===== config.mk =====
export PLATFORM = asap7
export DESIGN_NAME = emergency_preempt_arbiter
export DESIGN_NICKNAME = d
export VERILOG_FILES = /design/src/rtl/emergency_preempt_arbiter.sv
export SDC_FILE = /design/constraint.sdc
export NUM_CORES = 1
export LEC_CHECK = 0
export BUFFER_PORTS_ARGS = -buffer_cell BUFx4_ASAP7_75t_R
export CORE_MARGIN = 1.2
export CORE_UTILIZATION = 45
export CORNER = BC
export CTS_BUF_LIST = BUFx16f_ASAP7_75t_R
export CTS_CLUSTER_DIAMETER = 30
export DETAILED_ROUTE_END_ITERATION = 10
export HOLD_SLACK_MARGIN = 3.0
export SYNTH_ARGS = -nofsm -noshare
export SYNTH_HDL_FRONTEND = slang
export SYNTH_SLANG_ARGS = --single-unit
export TNS_END_PERCENT = 100

===== constraint.sdc =====
# times in ps, capacitances in fF
create_clock -name clk -period 630 [get_ports clk]
set_input_delay 0 -clock clk [delete_from_list [all_inputs] [get_ports clk]]
set_output_delay 0 -clock clk [all_outputs]
set_load 1 [all_outputs]

===== src/rtl/emergency_preempt_arbiter.sv =====
// Emergency-vehicle preemption arbiter: debounces per-lane siren detectors and
// grants the intersection round-robin, one lane at a time, with all-red recovery.
module emergency_preempt_arbiter #(
    parameter int DEB_CYC     = 3,
    parameter int HOLD_CYC    = 8,
    parameter int MAX_HOLD    = 32,
    parameter int ACK_TO      = 6,
    parameter int RECOVER_CYC = 2
) (
    input  logic       clk,
    input  logic       reset_n,
    input  logic [3:0] sound_sensors,
    input  logic       preempt_ack,
    output logic       preempt,
    output logic [3:0] grant_lane,
    output logic       ack_timeout,
    output logic [3:0] pending,
    output logic [7:0] grant_count
);

    localparam logic [1:0] ST_IDLE    = 2'd0;
    localparam logic [1:0] ST_CLEAR   = 2'd1;
    localparam logic [1:0] ST_GRANT   = 2'd2;
    localparam logic [1:0] ST_RECOVER = 2'd3;

    localparam logic [3:0] DEB_LAST  = 4'(DEB_CYC - 1);
    localparam logic [7:0] HOLD_LAST = 8'(HOLD_CYC - 1);
    localparam logic [7:0] MAX_LAST  = 8'(MAX_HOLD - 1);
    localparam logic [7:0] ACK_LAST  = 8'(ACK_TO - 1);
    localparam logic [7:0] REC_LAST  = 8'(RECOVER_CYC - 1);

    logic [3:0][3:0] deb_cnt;
    logic [3:0][3:0] deb_cnt_nxt;
    logic [3:0]      req_db;
    logic [3:0]      req_db_nxt;
    logic [3:0]      req_rise;

    logic [1:0] state;
    logic [1:0] state_nxt;
    logic [7:0] cnt;
    logic [1:0] ptr;
    logic [1:0] sel;
    logic [1:0] sel_cand;
    logic       timeout_evt;
    logic       enter_grant;
    logic [3:0] grant_mask;

    // A lane qualifies on its DEB_CYC-th consecutive high sample; any low sample
    // restarts the count, so a sensor high through reset still waits a full window.
    always_comb begin
        deb_cnt_nxt = deb_cnt;
        req_db_nxt  = '0;
        for (int i = 0; i < 4; i++) begin
            if (!sound_sensors[i]) begin
                deb_cnt_nxt[i] = '0;
                req_db_nxt[i]  = 1'b0;
            end else if (deb_cnt[i] == DEB_LAST) begin
                deb_cnt_nxt[i] = deb_cnt[i];
                req_db_nxt[i]  = 1'b1;
            end else begin
                deb_cnt_nxt[i] = deb_cnt[i] + 4'd1;
                req_db_nxt[i]  = 1'b0;
            end
        end
    end

    assign req_rise = req_db_nxt & ~req_db;

    // Round-robin search starts just after the last granted lane and wraps to it.
    always_comb begin
        logic       found;
        logic [1:0] idx;
        found    = 1'b0;
        sel_cand = ptr;
        for (int k = 1; k <= 4; k++) begin
            idx = ptr + 2'(k);
            if (!found && pending[idx]) begin
                found    = 1'b1;
                sel_cand = idx;
            end
        end
    end

    always_comb begin
        state_nxt   = state;
        timeout_evt = 1'b0;
        case (state)
            ST_IDLE: begin
                if (|pending) state_nxt = ST_CLEAR;
            end
            ST_CLEAR: begin
                if (preempt_ack) begin
                    state_nxt = ST_GRANT;
                end else if (cnt == ACK_LAST) begin
                    state_nxt   = ST_GRANT;
                    timeout_evt = 1'b1;
                end
            end
            ST_GRANT: begin
                if ((cnt >= HOLD_LAST && !req_db[sel]) || cnt == MAX_LAST)
                    state_nxt = ST_RECOVER;
            end
            ST_RECOVER: begin
                // Back-to-back grants skip CLEAR: the intersection is already all-red.
                if (cnt == REC_LAST) state_nxt = (|pending) ? ST_GRANT : ST_IDLE;
            end
            default: state_nxt = ST_IDLE;
        endcase
    end

    assign enter_grant = (state_nxt == ST_GRANT) && (state != ST_GRANT);
    assign grant_mask  = enter_grant ? (4'b0001 << sel_cand) : 4'b0000;

    // NOTE: every register below uses non-blocking assignment so all state
    // updates see the same pre-edge values regardless of statement order.
    always_ff @(posedge clk or negedge reset_n) begin
        if (!reset_n) begin
            deb_cnt <= '0;
            req_db  <= '0;
            pending <= '0;
        end else begin
            deb_cnt <= deb_cnt_nxt;
            req_db  <= req_db_nxt;
            // A fresh qualification in the grant-entry cycle stays pending.
            pending <= (pending & ~grant_mask) | req_rise;
        end
    end

    always_ff @(posedge clk or negedge reset_n) begin
        if (!reset_n) begin
            state       <= ST_IDLE;
            cnt         <= '0;
            ptr         <= 2'd3;
            sel         <= 2'd0;
            grant_count <= '0;
        end else begin
            state <= state_nxt;
            if (state_nxt != state || state == ST_IDLE) cnt <= '0;
            else                                         cnt <= cnt + 8'd1;
            if (enter_grant) begin
                sel <= sel_cand;
                ptr <= sel_cand;
                if (grant_count != 8'hFF) grant_count <= grant_count + 8'd1;
            end
        end
    end

    // Outputs are registered from the next-state decode, so they change on the
    // same edge as the state itself and reset clears them asynchronously.
    always_ff @(posedge clk or negedge reset_n) begin
        if (!reset_n) begin
            preempt     <= 1'b0;
            grant_lane  <= '0;
            ack_timeout <= 1'b0;
        end else begin
            preempt     <= (state_nxt != ST_IDLE);
            ack_timeout <= timeout_evt;
            if (state_nxt == ST_GRANT)
                grant_lane <= 4'b0001 << (enter_grant ? sel_cand : sel);
            else
                grant_lane <= '0;
        end
    end

endmodule


==> impl_metrics.tcl, run 1 <==
set metrics [dict create \
    syn_area_um2 38.54 \
    ys_ff_latch 52 \
    synth_ff_type "DFFASRHQNx1" \
    period_share_pct 37.41 \
    drive_gt1_share_pct 29.50 \
    synth_common_cells "DFFASRHQNx1, INVx1, AND2x2, AND3x1, OAI21x1" \
    crit_fanout 7 \
    synth_cell_types 35 \
    synth-adder-area-share_pct 0 \
    fp.dieH_um 11.65 \
    synthSimpleGateAreaFrac_pct 21.91 \
    grt_max_degree 51 \
    hold_ws_ps 2.669 \
    yosys_warnings 1 \
    grt_overflow 0 \
    synth_area_leader_cell "DFFASRHQNx1" \
    area.growth.synth_to_final_pct 23.42 \
    clock_skew_ps 3.270 \
    synth_compound_area_share_pct 13.66 \
    drv_slew 0 \
    synth_xor_area_share_pct 7.302 \
    vias 2413 \
    clk_pin_slew_ps 11 \
    worst_pin_slew_ps 165.9 \
    finalPower_w 0.0005297 \
    wl_per_cell_um 1.491 \
    grtUsageTotal_pct 5.658 \
    cts_tree "built" \
    run_status "completed" \
    netlist_top_cells_area "DFFASRHQNx1, INVx1, AND2x2" \
    cts_resized 0 \
    rows 33 \
    vdd_drop_max_uv 3387 \
    synth_top_area_share_pct 51.15 \
    crit_path_end "grant_count[3]" \
    cp.required_ps 648 \
    clk_latency_ps 33 \
    critPathArrivalTime_ps 253 \
    fmax_ghz 4.243 \
    gp_congestion 0.5286 \
    postPlaceCellArea_um2 44.76 \
    chipWidth_um 11.65 \
    power_density_mw_per_mm2 11140 \
    relSlewSlack_pct 48.16 \
    drtPass1Iterations 3 \
    r2r-start "cnt[6]" \
    synthArstFlopShare_pct 100.0 \
    num-nets-final 345 \
    path_class "reg -> reg" \
    ys_seq_area_share_pct 51.15 \
    yosysMostFrequentCell "DFFASRHQNx1" \
    wl_um 604 \
    grt_use_m4_pct 1.353 \
    avgViaCountPerCell 5.958 \
    drcViolationCount 0 \
    stdcell_area_um2 47.56 \
    grt_util_m3_pct 11.11 \
    end_kind "flop" \
    startpoint "cnt[6]" \
    finalSetupTns_ps 0 \
    core_um2 81.79 \
    grt_setup_unrepaired "false" \
    cts_buffer_depth 2 \
    drt_iter0_markers 48 \
    r2r_slack_ps 394 \
    first_global_vias 2231 \
    min_from "sound_sensors[1]" \
    dieArea_um2 135.8 \
    hold_viol 0 \
    syn_avg_cell_area_um2 0.1560 \
    cts-root-buf "BUFx16f" \
    min_period_ps 235.7 \
    clkSinkCount 52 \
    leakagePower_nw 23.53 \
    synthCells 247 \
    busiest_layer "M2" \
    cts-buffers-inserted 5 \
    stdcell_count 405 \
    grt_pass1_wl_um 1014 \
    dp_cells 383 \
    maxCapViolCount 0 \
    synth_comb_area_leader "simple AND/OR/NAND/NOR gates" \
    antenna_left 0 \
    hp-class "in -> reg" \
    grt.m2_usage_pct 13.44 \
    num_antenna_cells 0 \
    setup_violations 0 \
    cts_max_level 2 \
    start_kind "flop" \
    timing.rr.end "grant_count[3]" \
    pin_count 25 \
    io_buffers 24 \
    detailed_place_hpwl_um 428.9 \
    r2r_cells 6 \
    start_util_pct 47.11 \
]
sequential cells by signal, indices dropped and copies added, names as in the netlist:
signal,cells
ack_timeout,1
req_db,4
grant_count,8
pending,4
state,2
sel,2
deb_cnt,16
cnt,8
ptr,2
preempt,1
grant_lane,4
timing repair:
action	4_1_cts	5_1_grt
hold endpoints to repair	71	0
setup buffers	0	0
hold buffers	14	0
logic make-up after synthesis:
kind of cell    after synthesis
buf+inv                      48
xor+xnor                     17
flops                        52
simple gates                 84
other cells                   1
compound gates               45
worst min path at each step:
stage | endpoint | slack [ps] | depth (start not counted)
6_report | req_db[1] | 3 | 3
5_1_grt | req_db[1] | 4 | 3
4_1_cts | req_db[1] | 3 | 3
3_5_place_dp | deb_cnt[14] | 19 | 2
3_3_place_gp | deb_cnt[12] | 19 | 2
2_1_floorplan | ptr[0] | -26 | 0
worst max-delay path: stages, from the launching register on:
cell,delay (ps)
DFFASRHQNx1,50
AND4x2,34
AND5x2,34
OAI22x1,18
OR3x2,35
OR5x1,38
XNOR2x1,10
power by group:
group,internal (W),switching [W],total [W],leakage (nW)
clock,0.0000738,0.0000470,0.000121,1.73
combinational,0.000117,0.000101,0.000219,16.1
sequential,0.000145,0.0000454,0.000190,5.73
metrics by stage:
stage                     utilization [%]  setup WS (ps)
final                               58.15          394.3
after global routing                58.15          388.8
after CTS                           58.15          394.7
after detailed placement            54.72          397.5
after global placement              54.72          399.3
after floorplan                         -          403.9
final cells by class:
cell class / count / area (um2)
timing repair buffer: 38 / 3.470
fill: 450 / 34.23
clock inverter: 3 / 0.1750
inverter: 43 / 1.881
sequential: 52 / 19.71
tie: 52 / 2.274
multi-input combinational: 146 / 16.52
clock buffer: 5 / 1.604
tap: 66 / 1.925
per-layer routing:
metal / routed length [um] / vias to the layer above
M7: 0 / -
M6: 0 / 0
M1: - / 944
M5: 18 / 0
M3: 306 / 67
M2: 254 / 1385
M4: 25 / 17
cells in the final DEF, fill, tap and decap left out, types with 5 or more instances in the layout:
cell	n
BUFx4	24
AND3x1	15
AO21x1	9
OAI21x1	13
XOR2x2	9
BUFx2	14
BUFx16f	5
INVx1	43
AND2x2	19
AOI21x1	7
OA211x2	5
DFFASRHQNx1	52
TIEHIx1	52
XNOR2x1	6
NAND2x1	10
OR3x1	10
(Power assumes the default switching activity.)
==> run 2: changes to the inputs <==
==> constraint.sdc (replaced) <==
# times in ps, capacitances in fF
create_clock -name clk -period 235 [get_ports clk]
set_input_delay 0 -clock clk [delete_from_list [all_inputs] [get_ports clk]]
set_output_delay 0 -clock clk [all_outputs]
set_load 1 [all_outputs]
==> impl_metrics.tcl, run 2 (synthesis gave the netlist of run 1 again) <==
set metrics [dict create \
    run_status "completed" \
    drtPass1Iterations 4 \
    m2_length_um 251 \
    drive_gt1_share_pct 31.52 \
    top_register "deb_cnt" \
    antenna_left 0 \
    stdcell_count 415 \
    final.setup.worst_slack_ps 11.02 \
    clk_pin_slew_ps 10 \
    wl_per_cell_um 1.448 \
    dieArea_um2 135.8 \
    grt_max_degree 44 \
    grt_setup_unrepaired "false" \
    start_kind "flop" \
    dp_cells 394 \
    worst_pin_slew_ps 139.2 \
    top_regs "deb_cnt (16), cnt (8), grant_count (8)" \
    chipWidth_um 11.65 \
    pin_count 25 \
    rows 33 \
    fmax_ghz 4.465 \
    start_util_pct 47.11 \
    fp.dieH_um 11.65 \
    cts_tree "built" \
    cts_max_level 2 \
    m3_wirelength_um 295 \
    cts_buffer_depth 2 \
    io_buffers 24 \
    hp-class "in -> reg" \
    hold_ws_ps 3.295 \
    num-nets-final 355 \
    num_antenna_cells 0 \
    finalSetupTns_ps 0 \
    path_class "reg -> reg" \
    clock_skew_ps 3.204 \
    vias 2461 \
    grt_pass1_wl_um 1040 \
    grt_overflow 0 \
    relSlewSlack_pct 56.49 \
    first_global_vias 2262 \
    cts-buffers-inserted 5 \
    period_share_pct 95.31 \
    final_cell_mix "DFFASRHQNx1, TIEHIx1, INVx1, BUFx4, AND2x2" \
    r2r_cells 6 \
    avgViaCountPerCell 5.930 \
    maxCapViolCount 0 \
    wl_um 601 \
    min_period_ps 224.0 \
    cts-root-buf "BUFx16f" \
    largest_reg_flops 16 \
    end_kind "flop" \
    clk_latency_ps 33 \
    cts_resized 0 \
    leakagePower_nw 24.66 \
    detailed_place_hpwl_um 437.6 \
    vdd_drop_max_uv 7168 \
    critPathArrivalTime_ps 242 \
    core_um2 81.79 \
    drt_iter0_markers 69 \
    whs_path_depth 3 \
    area.growth.synth_to_final_pct 25.77 \
    dp_slack_ps 14.87 \
    power_density_mw_per_mm2 29920 \
    cp.required_ps 253 \
    grtUsageTotal_pct 5.797 \
    hold_viol 0 \
    crit_fanout 9 \
    drcViolationCount 0 \
    wl_m4_um 35 \
    gp_congestion 0.5308 \
    clkSinkCount 52 \
    drv_slew 0 \
    setup_violations 0 \
]
## run 2: cell count changes in the layout (fill, tap and decap cells not counted), sizes merged
cell,change
BUF,+10
## run 2: cell type report
class,count,area [um2]
fillers,462,33.33
tie cells,52,2.274
clock buffers,5,1.604
clock inverters,3,0.1895
multi-input cells,146,16.52
inverters,43,1.881
flip-flops and latches,52,19.71
well taps,66,1.925
repair buffers,48,4.359
## run 2: stage by stage
step | total power, W | instance area [um2] | util [%]
floorplan | 0.0009779 | 40.77 | -
global placement | 0.001124 | 45.72 | 55.90
detailed placement | 0.001128 | 45.72 | 55.90
CTS | 0.001460 | 48.46 | 59.25
global route | 0.001506 | 48.46 | 59.25
finish | 0.001450 | 48.46 | 59.25
## run 2: power breakdown
part | internal [W] | switching [W] | total (W)
Combinational | 0.000338 | 0.000298 | 0.000636
Sequential | 0.000388 | 0.0000991 | 0.000487
Clock | 0.000199 | 0.000128 | 0.000327
Total | 0.000925 | 0.000525 | 0.00145
## run 2: critical path: stages, from the launching register on
cell and delay [ps]:
DFFASRHQNx1 47, AND4x2 32, AND5x2 34, OA211x2 27
NOR2x2 17, OR3x4 39, OAI21x1 9
## run 2: per-layer routing
layer	up-vias	part of all wire, %	GRT usage (%)
M1	964	-	-
M2	1402	42	13.65
M3	77	49	11.29
M4	18	5.8	1.677
M5	0	3.3	1.791
M6	0	0	0
M7	-	0	0
## run 2: timing repair
action                    in CTS  in global routing
hold buffers                  13                  0
setup buffers                  0                  0
hold endpoints to repair      71                  0
## run 2: worst paths after layout
path,to,from,slack (ps)
setup / recovery,grant_count[7],cnt[3],11
hold / removal,req_db[0],sound_sensors[0],3
setup reg to reg,grant_count[7],cnt[3],11
hold reg to reg,grant_count[7],grant_count[7],42
max in group asynchronous,sel[0],reset_n,150
min in group asynchronous,deb_cnt[9],reset_n,6
